[src/rtl/decode_stage_pkg.sv]
// Shared RV32I decode types: control word, opcodes, ALU/encoding enums, ID/EX payload.
package common;

  localparam int unsigned ILEN = 32;
  localparam int unsigned RIDX = 5;

  localparam logic [6:0] OPC_OP     = 7'b0110011;
  localparam logic [6:0] OPC_OP_IMM = 7'b0010011;
  localparam logic [6:0] OPC_LOAD   = 7'b0000011;
  localparam logic [6:0] OPC_STORE  = 7'b0100011;
  localparam logic [6:0] OPC_BRANCH = 7'b1100011;
  localparam logic [6:0] OPC_JAL    = 7'b1101111;
  localparam logic [6:0] OPC_JALR   = 7'b1100111;
  localparam logic [6:0] OPC_LUI    = 7'b0110111;
  localparam logic [6:0] OPC_AUIPC  = 7'b0010111;

  typedef enum logic [3:0] {
    ALU_ADD, ALU_SUB, ALU_SLL, ALU_SLT, ALU_SLTU, ALU_XOR,
    ALU_SRL, ALU_SRA, ALU_OR, ALU_AND, ALU_PASS_B
  } alu_op_t;

  typedef enum logic [2:0] {
    ENC_NONE, ENC_R, ENC_I, ENC_S, ENC_B, ENC_U, ENC_J
  } encoding_t;

  typedef struct packed {
    alu_op_t   alu_op;
    logic      alu_src;
    logic      mem_read;
    logic      mem_write;
    logic      reg_write;
    logic      mem_to_reg;
    logic      is_branch;
    logic      is_jump;
    encoding_t encoding;
    logic      illegal;
  } control_type;

  localparam control_type NOP_CONTROL = '0;

  typedef struct packed {
    logic              valid;
    control_type       ctrl;
    logic [ILEN-1:0]   data1;
    logic [ILEN-1:0]   data2;
    logic [ILEN-1:0]   imm;
    logic [ILEN-1:0]   pc;
    logic              cmp;
    logic [RIDX-1:0]   rs1;
    logic [RIDX-1:0]   rs2;
    logic [RIDX-1:0]   rd;
  } idex_t;

  // funct7[5] only selects SUB for register ops; shifts use it for both forms
  function automatic alu_op_t alu_from_funct(input logic [2:0] f3, input logic f7b5,
                                             input logic is_reg);
    case (f3)
      3'd0:    return (is_reg && f7b5) ? ALU_SUB : ALU_ADD;
      3'd1:    return ALU_SLL;
      3'd2:    return ALU_SLT;
      3'd3:    return ALU_SLTU;
      3'd4:    return ALU_XOR;
      3'd5:    return f7b5 ? ALU_SRA : ALU_SRL;
      3'd6:    return ALU_OR;
      default: return ALU_AND;
    endcase
  endfunction

endpackage

[src/rtl/decode_stage_regfile.sv]
// 32x32 register file: x0 reads zero, synchronous clear, write-back bypass on reads.
module register_file #(
  parameter int unsigned XLEN  = 32,
  parameter int unsigned NREGS = 32,
  parameter int unsigned AW    = 5
) (
  input  logic            clk,
  input  logic            rst_n,
  input  logic            we,
  input  logic [AW-1:0]   waddr,
  input  logic [XLEN-1:0] wdata,
  input  logic [AW-1:0]   raddr1,
  input  logic [AW-1:0]   raddr2,
  output logic [XLEN-1:0] rdata1,
  output logic [XLEN-1:0] rdata2
);

  logic [XLEN-1:0] regs_q [NREGS];
  logic [XLEN-1:0] regs_d [NREGS];
  logic            wr_en;

  assign wr_en = we && (waddr != '0);

  always_comb begin
    regs_d = regs_q;
    if (wr_en) regs_d[waddr] = wdata;
  end

  always_ff @(posedge clk) begin
    if (!rst_n) regs_q <= '{default: '0};
    else        regs_q <= regs_d;
  end

  always_comb begin
    rdata1 = '0;
    rdata2 = '0;
    if (raddr1 != '0) rdata1 = (wr_en && waddr == raddr1) ? wdata : regs_q[raddr1];
    if (raddr2 != '0) rdata2 = (wr_en && waddr == raddr2) ? wdata : regs_q[raddr2];
  end

endmodule

[src/rtl/decode_stage.sv]
// RV32I decode stage: instruction decode, operand read, load-use detection, ID/EX register.
module decode_stage
  import common::*;
#(
  parameter int unsigned XLEN  = 32,
  parameter int unsigned NREGS = 32
) (
  input  logic            clk,
  input  logic            rst_n,
  input  logic [31:0]     instruction_in,
  input  logic [31:0]     pc_in,
  input  logic            compflg_in,
  input  logic            valid_in,
  input  logic            flush,
  input  logic            wb_reg_write,
  input  logic [4:0]      wb_rd,
  input  logic [XLEN-1:0] wb_data,
  output logic            stall_out,
  output logic [XLEN-1:0] data1,
  output logic [XLEN-1:0] data2,
  output logic [31:0]     immediate_data,
  output control_type     control_out,
  output logic            compflg_out,
  output logic [31:0]     program_counter,
  output logic [4:0]      rs1_id,
  output logic [4:0]      rs2_id,
  output logic [4:0]      rd_id,
  output logic            valid_out
);

  idex_t           idex_q, idex_d;
  control_type     ctrl_c;
  logic [31:0]     imm_c;
  logic            uses_rs1_c, uses_rs2_c, hazard_c;
  logic [XLEN-1:0] rdata1, rdata2;
  logic [4:0]      rs1_f, rs2_f, rd_f;
  logic [31:0]     ins;

  assign ins   = instruction_in;
  assign rs1_f = ins[19:15];
  assign rs2_f = ins[24:20];
  assign rd_f  = ins[11:7];

  register_file #(.XLEN(XLEN), .NREGS(NREGS), .AW(5)) u_rf (
    .clk   (clk),
    .rst_n (rst_n),
    .we    (wb_reg_write),
    .waddr (wb_rd),
    .wdata (wb_data),
    .raddr1(rs1_f),
    .raddr2(rs2_f),
    .rdata1(rdata1),
    .rdata2(rdata2)
  );

  // Opcode decode and immediate generation
  always_comb begin
    ctrl_c = NOP_CONTROL;
    imm_c  = '0;
    case (ins[6:0])
      OPC_OP: begin
        ctrl_c.encoding  = ENC_R;
        ctrl_c.reg_write = 1'b1;
        ctrl_c.alu_op    = alu_from_funct(ins[14:12], ins[30], 1'b1);
      end
      OPC_OP_IMM: begin
        ctrl_c.encoding  = ENC_I;
        ctrl_c.reg_write = 1'b1;
        ctrl_c.alu_src   = 1'b1;
        ctrl_c.alu_op    = alu_from_funct(ins[14:12], ins[30], 1'b0);
        imm_c            = {{20{ins[31]}}, ins[31:20]};
      end
      OPC_LOAD: begin
        ctrl_c.encoding   = ENC_I;
        ctrl_c.reg_write  = 1'b1;
        ctrl_c.alu_src    = 1'b1;
        ctrl_c.mem_read   = 1'b1;
        ctrl_c.mem_to_reg = 1'b1;
        imm_c             = {{20{ins[31]}}, ins[31:20]};
      end
      OPC_STORE: begin
        ctrl_c.encoding  = ENC_S;
        ctrl_c.alu_src   = 1'b1;
        ctrl_c.mem_write = 1'b1;
        imm_c            = {{20{ins[31]}}, ins[31:25], ins[11:7]};
      end
      OPC_BRANCH: begin
        ctrl_c.encoding  = ENC_B;
        ctrl_c.is_branch = 1'b1;
        ctrl_c.alu_op    = ALU_SUB;
        imm_c            = {{19{ins[31]}}, ins[31], ins[7], ins[30:25], ins[11:8], 1'b0};
      end
      OPC_JAL: begin
        ctrl_c.encoding  = ENC_J;
        ctrl_c.is_jump   = 1'b1;
        ctrl_c.reg_write = 1'b1;
        ctrl_c.alu_src   = 1'b1;
        imm_c            = {{11{ins[31]}}, ins[31], ins[19:12], ins[20], ins[30:21], 1'b0};
      end
      OPC_JALR: begin
        ctrl_c.encoding  = ENC_I;
        ctrl_c.is_jump   = 1'b1;
        ctrl_c.reg_write = 1'b1;
        ctrl_c.alu_src   = 1'b1;
        imm_c            = {{20{ins[31]}}, ins[31:20]};
      end
      OPC_LUI, OPC_AUIPC: begin
        ctrl_c.encoding  = ENC_U;
        ctrl_c.reg_write = 1'b1;
        ctrl_c.alu_src   = 1'b1;
        ctrl_c.alu_op    = (ins[6:0] == OPC_LUI) ? ALU_PASS_B : ALU_ADD;
        imm_c            = {ins[31:12], 12'b0};
      end
      default: ctrl_c.illegal = 1'b1;
    endcase
  end

  assign uses_rs1_c = ctrl_c.encoding inside {ENC_R, ENC_I, ENC_S, ENC_B};
  assign uses_rs2_c = ctrl_c.encoding inside {ENC_R, ENC_S, ENC_B};

  // Load in ID/EX whose destination the incoming instruction needs; flush overrides
  assign hazard_c = idex_q.valid && idex_q.ctrl.mem_read && (idex_q.rd != '0) && valid_in &&
                    ((uses_rs1_c && rs1_f == idex_q.rd) || (uses_rs2_c && rs2_f == idex_q.rd));
  assign stall_out = hazard_c && !flush;

  always_comb begin
    idex_d = '0;
    if (!flush && !stall_out && valid_in) begin
      idex_d.valid = 1'b1;
      idex_d.ctrl  = ctrl_c;
      idex_d.data1 = rdata1;
      idex_d.data2 = rdata2;
      idex_d.imm   = imm_c;
      idex_d.pc    = pc_in;
      idex_d.cmp   = compflg_in;
      idex_d.rs1   = rs1_f;
      idex_d.rs2   = rs2_f;
      idex_d.rd    = rd_f;
    end
  end

  always_ff @(posedge clk) begin
    if (!rst_n) idex_q <= '0;
    else        idex_q <= idex_d;
  end

  assign valid_out       = idex_q.valid;
  assign control_out     = idex_q.ctrl;
  assign data1           = idex_q.data1;
  assign data2           = idex_q.data2;
  assign immediate_data  = idex_q.imm;
  assign program_counter = idex_q.pc;
  assign compflg_out     = idex_q.cmp;
  assign rs1_id          = idex_q.rs1;
  assign rs2_id          = idex_q.rs2;
  assign rd_id           = idex_q.rd;

endmodule

[config.mk]
export PLATFORM = ihp-sg13g2
export DESIGN_NAME = decode_stage
export DESIGN_NICKNAME = d
export VERILOG_FILES = /design/src/rtl/decode_stage_pkg.sv /design/src/rtl/decode_stage_regfile.sv /design/src/rtl/decode_stage.sv
export SDC_FILE = /design/constraint.sdc
export NUM_CORES = 2
export LEC_CHECK = 0
export BUFFER_PORTS_ARGS = -buffer_cell sg13g2_buf_2
export CORE_MARGIN = 22
export CORE_UTILIZATION = 45
export DETAILED_ROUTE_END_ITERATION = 10
export SYNTH_ARGS = -nofsm -noshare
export SYNTH_HDL_FRONTEND = slang
export SYNTH_SLANG_ARGS = --single-unit
[constraint.sdc]
create_clock -name clk -period 1.5 [get_ports clk]
set_input_delay 0.15 -clock clk [delete_from_list [all_inputs] [get_ports clk]]
set_output_delay 0.15 -clock clk [all_outputs]
set_load 0.03 [all_outputs]
# Word level (Yosys, flattened, before mapping)
# Cells that the tools add are included.
[classes]
eq_ne = 23
reduce_logical = 32
n_mux = 29
n_lt_le_gt_ge = 4
n_bitwise = 3
[op_table]
columns = ["operator", "n"]
rows = [
  ["bitwise mux 1024 bit", 1],
  ["binary-select mux 32 bit (select 5 bit)", 2],
  ["two-way mux 32 bit", 9],
  ["demux 32 bit (select 5 bit)", 1],
  ["two-way mux 160 bit", 1],
  ["one-hot mux 32 bit (5 select lines)", 1],
  ["one-hot mux 4 bit (7 select lines)", 2],
  ["equality test 7 x 6 -> 1 bit, second input constant", 3],
  ["equality test 7 bit, second input constant", 3],
  ["equality test 5 bit", 4],
  ["nonzero test 5 bit", 4],
  [">= comparator 6 bit, second input constant", 3],
  ["NOT 5 -> 6 bit", 3],
  ["one-hot mux 3 bit (6 select lines)", 1],
  ["one-hot mux 4 bit (4 select lines)", 1],
  ["equality test 7 x 5 -> 1 bit, second input constant", 2],
  ["OR reduction 7 bit", 2],
  ["logical AND 1 bit", 13],
  ["equality test 3 x 2 -> 1 bit, second input constant", 4],
  ["equality test 3 bit, second input constant", 4],
  ["two-way mux 1 bit", 9],
  ["OR reduction 9 bit", 1],
  ["equality test 7 x 2 -> 1 bit, second input constant", 1],
  ["equality test 3 x 1 -> 1 bit, second input constant", 2],
  ["11 further kinds", 14],
]
[word_totals]
word_cells = 141
output_inout_bits = 161
ff_bits = 1183

# Longest topological paths before layout
[depth]
word_depth = 13
ltp_mapped = 13

# By module
# From an unflattened synthesis, not the netlist that was laid out.
[unflattened]
cells_unflattened = 5758
area_unflattened_um2 = 121107.3
[by_module_without_submodules]
columns = ["mod", "area_per_inst_um2", "instances", "cells_per_inst"]
rows = [
  ["register_file", 109526.7, 1, 5161],
  ["decode_stage", 11580.6, 1, 597],
]

# Least setup slack after synthesis
# Ideal clock, no wire load.
[synth_path]
kind = "input -> register"
startpoint = "input port instruction_in[3]"
endpoint = "register idex_q (netlist bit rs2_id[3])"
stages = 13
slack_ns = 0.139
arrival_time_ns = 1.244
setup_time_ns = 0.117
path_cell_list = "buf_8 -> or2_1 -> buf_4 -> nor3_1 -> buf_2 -> a21o_2 -> a21o_2 -> a21o_2 -> buf_8 -> inv_4 -> buf_16 -> buf_16 -> and2_1"
[synth_via]
elab_chain_cells = 13
[synth_lines]
columns = ["element", "line", "source"]
rows = [
  ["start, declared", "decode_stage.sv:10", "input logic [31:0] instruction_in,"],
  ["equality test 7 x 5 -> 1 bit (tied with other cells)", "decode_stage.sv:60", "case (ins[6:0])"],
  ["OR reduction 3 bit (no source line) / OR reduction 2 bit (equally long branches)", "n/a", ""],
  ["one-hot mux 3 bit (6 select lines) (*)", "decode_stage.sv:60", ""],
  ["equality test 3 x 1 -> 1 bit (tied with other cells)", "decode_stage.sv:118, decode_stage.sv:119", ""],
  ["nonzero test 4 bit / nonzero test 3 bit (equally long branches)", "decode_stage.sv:118, decode_stage.sv:119", ""],
  ["logical AND 1 bit", "decode_stage.sv:123", "((uses_rs1_c && rs1_f == idex_q.rd) || (uses_rs2_c && rs2_f == idex_q.rd));"],
  ["logical OR 1 bit (*)", "decode_stage.sv:123", ""],
  ["logical AND 1 bit (*)", "decode_stage.sv:122", "assign hazard_c = idex_q.valid && idex_q.ctrl.mem_read && (idex_q.rd != '0) && valid_in &&"],
  ["logical AND 1 bit (*)", "decode_stage.sv:124", "assign stall_out = hazard_c && !flush;"],
  ["logical NOT 1 bit (*)", "decode_stage.sv:128", "if (!flush && !stall_out && valid_in) begin"],
  ["logical AND 1 bit (*) (2 in a row)", "decode_stage.sv:128", ""],
  ["AND reduction 2 bit (no source line) (*)", "n/a", ""],
  ["end signal, assigned", "decode_stage.sv:144", "else idex_q <= idex_d;"],
  ["end, declared", "decode_stage.sv:31", "idex_t idex_q, idex_d;"],
]
# Every way passes the cells marked *; elsewhere a longest branch is shown, timed or not.
# A chain may end at the register's enable or synchronous reset.

# Worst setup path in the final report
[layout_path]
startpoint = "register idex_q (netlist bit rd_id[1])"
endpoint = "register idex_q (netlist bit data2[22])"
[layout_via]
elab_chain_cells = 9
[layout_lines]
columns = ["element", "line"]
rows = [
  ["equality test 5 bit / nonzero test 5 bit (equally long branches)", "decode_stage.sv:123, decode_stage.sv:122"],
  ["logical AND 1 bit (on tied branches)", "decode_stage.sv:123, decode_stage.sv:122"],
  ["logical OR 1 bit / logical AND 1 bit (equally long branches)", "decode_stage.sv:123, decode_stage.sv:122"],
  ["logical AND 1 bit (*)", "decode_stage.sv:122"],
  ["logical AND 1 bit (*)", "decode_stage.sv:124"],
  ["logical NOT 1 bit (*)", "decode_stage.sv:128"],
  ["logical AND 1 bit (*) (2 in a row)", "decode_stage.sv:128"],
  ["AND reduction 3 bit (no source line) (*)", "n/a"],
]
# Marks and branches as above.

==> impl_metrics.env <==
export IMPL_outcome="complete, but fails checks"
export IMPL_violations="fanout limit, setup timing"
export IMPL_instances_no_fill=7804
export IMPL_min_path_cells=5
export IMPL_numCtsBuffers=193
export IMPL_cts_sinks=1151
export IMPL_nets=7896
export IMPL_clk_path_buf_depth=4
export IMPL_r2r_slack_ps=-50
export IMPL_r2r_end="data2[22]"
export IMPL_clkTransAtPathRegs_ps=30
export IMPL_syn_inst=5521
export IMPL_dr_pass1_iters=5
export IMPL_rsz0062_at_grt="yes"
export IMPL_ys_flop_type="dfrbpq_1"
export IMPL_irDropWorstVdd_v=0.0105
export IMPL_nFillCells=13300
export IMPL_routedWlPerCell_um=42.0
export IMPL_taps=0
export IMPL_total_leakage_power_nw=8310
export IMPL_crit_type="register to register"
export IMPL_grt_ovfl_total=0
export IMPL_grt_max_degree=17
export IMPL_holdWs_ps=158
export IMPL_worst_pin_slew_ps=528
export IMPL_min_delay_start="instruction_in[4]"
export IMPL_route_metal4_wl_um=17900
export IMPL_setup_viol=29
export IMPL_die_area_um2=315000
export IMPL_p_per_area_nw_per_um2=518
export IMPL_wl_um=328000
export IMPL_placedCellCount=7495
export IMPL_setup_tns_ps=-591
export IMPL_yosysWarnings=1
export IMPL_final_cell_mix="mux2_1, tiehi, dfrbpq_1"
export IMPL_grt_antenna_before_repair=8
export IMPL_hp_class="primary input to register"
export IMPL_setup_ws_ps=-52.4
export IMPL_period_share=1.03
export IMPL_drv_fanout=1
export IMPL_cp_start_kind="register"
export IMPL_clock_latency_ps=440
export IMPL_slew_headroom=0.790
export IMPL_seq_area_frac_synth=0.469
export IMPL_crit_required_ps=1820
export IMPL_core_um2=266000
export IMPL_ant_nets=0
export IMPL_diodes=0
export IMPL_gp_congestion=0.512
export IMPL_synth_area_per_cell_um2=21.8
export IMPL_tritoncts="done"
export IMPL_wl_metal3_um=150000
export IMPL_end_kind="register"
export IMPL_hold_viol_final=0
export IMPL_r2r_cells=11
export IMPL_slew_violations=0
export IMPL_ys_types=37
export IMPL_drv_cap=0
export IMPL_fin_crit_ps=1550
export IMPL_htreeDepth=5
export IMPL_track_usage=0.132
export IMPL_clock_skew_final_ps=12.8
export IMPL_drt_initial_drc_count=3438
export IMPL_start_util=0.453
export IMPL_cp_max_fo=8
export IMPL_syn2layout_area_growth_pct=26.1
export IMPL_min_to="control_out[14]"
export IMPL_grt_pass1_vias=51500
export IMPL_cts_root_buf="buf_16"
export IMPL_num_vias=50500
export IMPL_io_pins=268
export IMPL_ys_ff_latch=1151
export IMPL_final_common_cell="mux2_1"
export IMPL_viasPerCell=6.48
export IMPL_drcViolationCount=0
export IMPL_design_power_total_w=0.0785
export IMPL_portBuffers=267
export IMPL_die_height_um=561
export IMPL_die_w_um=561
export IMPL_max_freq_ghz=0.644
export IMPL_arrival_ps=1870
export IMPL_r2r_start="rd_id[1]"
export IMPL_syn_area_um2=120000
export IMPL_metal2Wirelength_um=159000
export IMPL_grt_first_pass_wirelength_um=459000
export IMPL_row_count=136
export IMPL_hpwl_um=252000
export IMPL_final_layout_size_suffix_gt1_frac=0.147
export IMPL_preCtsSetupSlack_ps=-365
[power by group]
part	total, W	switching (W)	internal [W]
registers	0.0421	0.000137	0.0419
logic	0.00586	0.00292	0.00294
clock network	0.0305	0.0103	0.0203
[kinds of logic (layout without fill, tap and decap cells)]
family                    count (synthesis)  after routing  synth area share
other                                     1           1151         0.0000604
AOI/OAI and AO/OA                       438            438            0.0390
muxes                                  1577           1577             0.309
DFF                                    1151           1151             0.469
buffers and inverters                   707           1840            0.0586
and+or+nand+nor                        1627           1627             0.122
xor gates and xnor gates                 20             20           0.00242
[cell usage after synthesis, types with 4 or more instances]
master | n | area share
or2_1 | 8 | 0.00060
buf_16 | 5 | 0.0019
nand3b_1 | 6 | 0.00063
inv_1 | 42 | 0.0019
nand2_1 | 95 | 0.0057
o21ai_1 | 145 | 0.011
mux2_1 | 1152 | 0.17
and2_1 | 1039 | 0.078
dfrbpq_1 | 1151 | 0.47
buf_8 | 31 | 0.0061
nand3_1 | 39 | 0.0029
buf_2 | 198 | 0.015
a21oi_1 | 104 | 0.0078
nor2b_1 | 63 | 0.0048
buf_1 | 301 | 0.018
nand2b_1 | 112 | 0.0085
or4_1 | 4 | 0.00048
nor2_1 | 100 | 0.0060
nor4_1 | 19 | 0.0017
xor2_1 | 10 | 0.0012
nand4_1 | 26 | 0.0024
a221oi_1 | 96 | 0.012
and3_1 | 11 | 0.0012
a22oi_1 | 84 | 0.0076
a21o_1 | 6 | 0.00063
xnor2_1 | 10 | 0.0012
and4_1 | 6 | 0.00072
nor3_1 | 77 | 0.0058
buf_4 | 128 | 0.015
or3_1 | 20 | 0.0021
mux4_1 | 425 | 0.13
[sequential cells by signal (all words and copies together), names as in the netlist]
signal and flops:
data2 32, data1 32, compflg_out 1, rs2_id 5, program_counter 32, valid_out 1
immediate_data 32, rs1_id 5, u_rf.regs_q 992, rd_id 5, control_out 14
[routing by layer]
metal,global-route usage,share of wire
Metal2,0.310,0.49
Metal3,0.217,0.46
Metal4,0.00813,0.055
Metal5,0,0.0015
[how the worst max path moves through the flow]
stage / from / end / depth (start not counted)
final: rd_id[1] / data2[22] / 11
after CTS: rd_id[1] / stall_out / 6
after floorplan: instruction_in[3] / rs2_id[3] / 13
after global routing: rd_id[1] / stall_out / 7
after global placement: instruction_in[15] / data1[2] / 8
after detailed placement: instruction_in[22] / data2[29] / 11
[repair_timing]
action | in CTS | in global routing
setup buffers | 11 | 7
hold buffers | 88 | 0
pin swaps | 10 | 7
endpoints found under the hold margin | 184 | 0
setup endpoints to repair | 15 | 109
resized for setup | 28 | 21
[worst max-delay path, cell delays in order, from the launching register on]
cell and delay [ps]:
dfrbpq_2 210, buf_1 90, buf_8 80, nor4_2 140, nor2b_2 150, buf_1 70, or3_1 140, o21ai_1 110
buf_8 140, buf_1 100, nor3_2 100, buf_2 100
[layout make-up]
cell class                 count  area (um2)  area share
clock inverter                 1        5.44   0.0000359
clock buffer                 209        9480      0.0625
tie                         1151        8350      0.0551
sequential                  1151       56400       0.372
inverter                      44         247     0.00163
multi-input combinational   3662       56900       0.376
timing repair buffer        1586       20100       0.133
[through the flow]
stage | area (um2) | util
floorplan | 129000 | -
global placement | 140000 | 0.528
detailed placement | 140000 | 0.528
CTS | 151000 | 0.570
global route | 152000 | 0.571
finish | 152000 | 0.571
No activity file was read; power rests on OpenSTA's default activity.
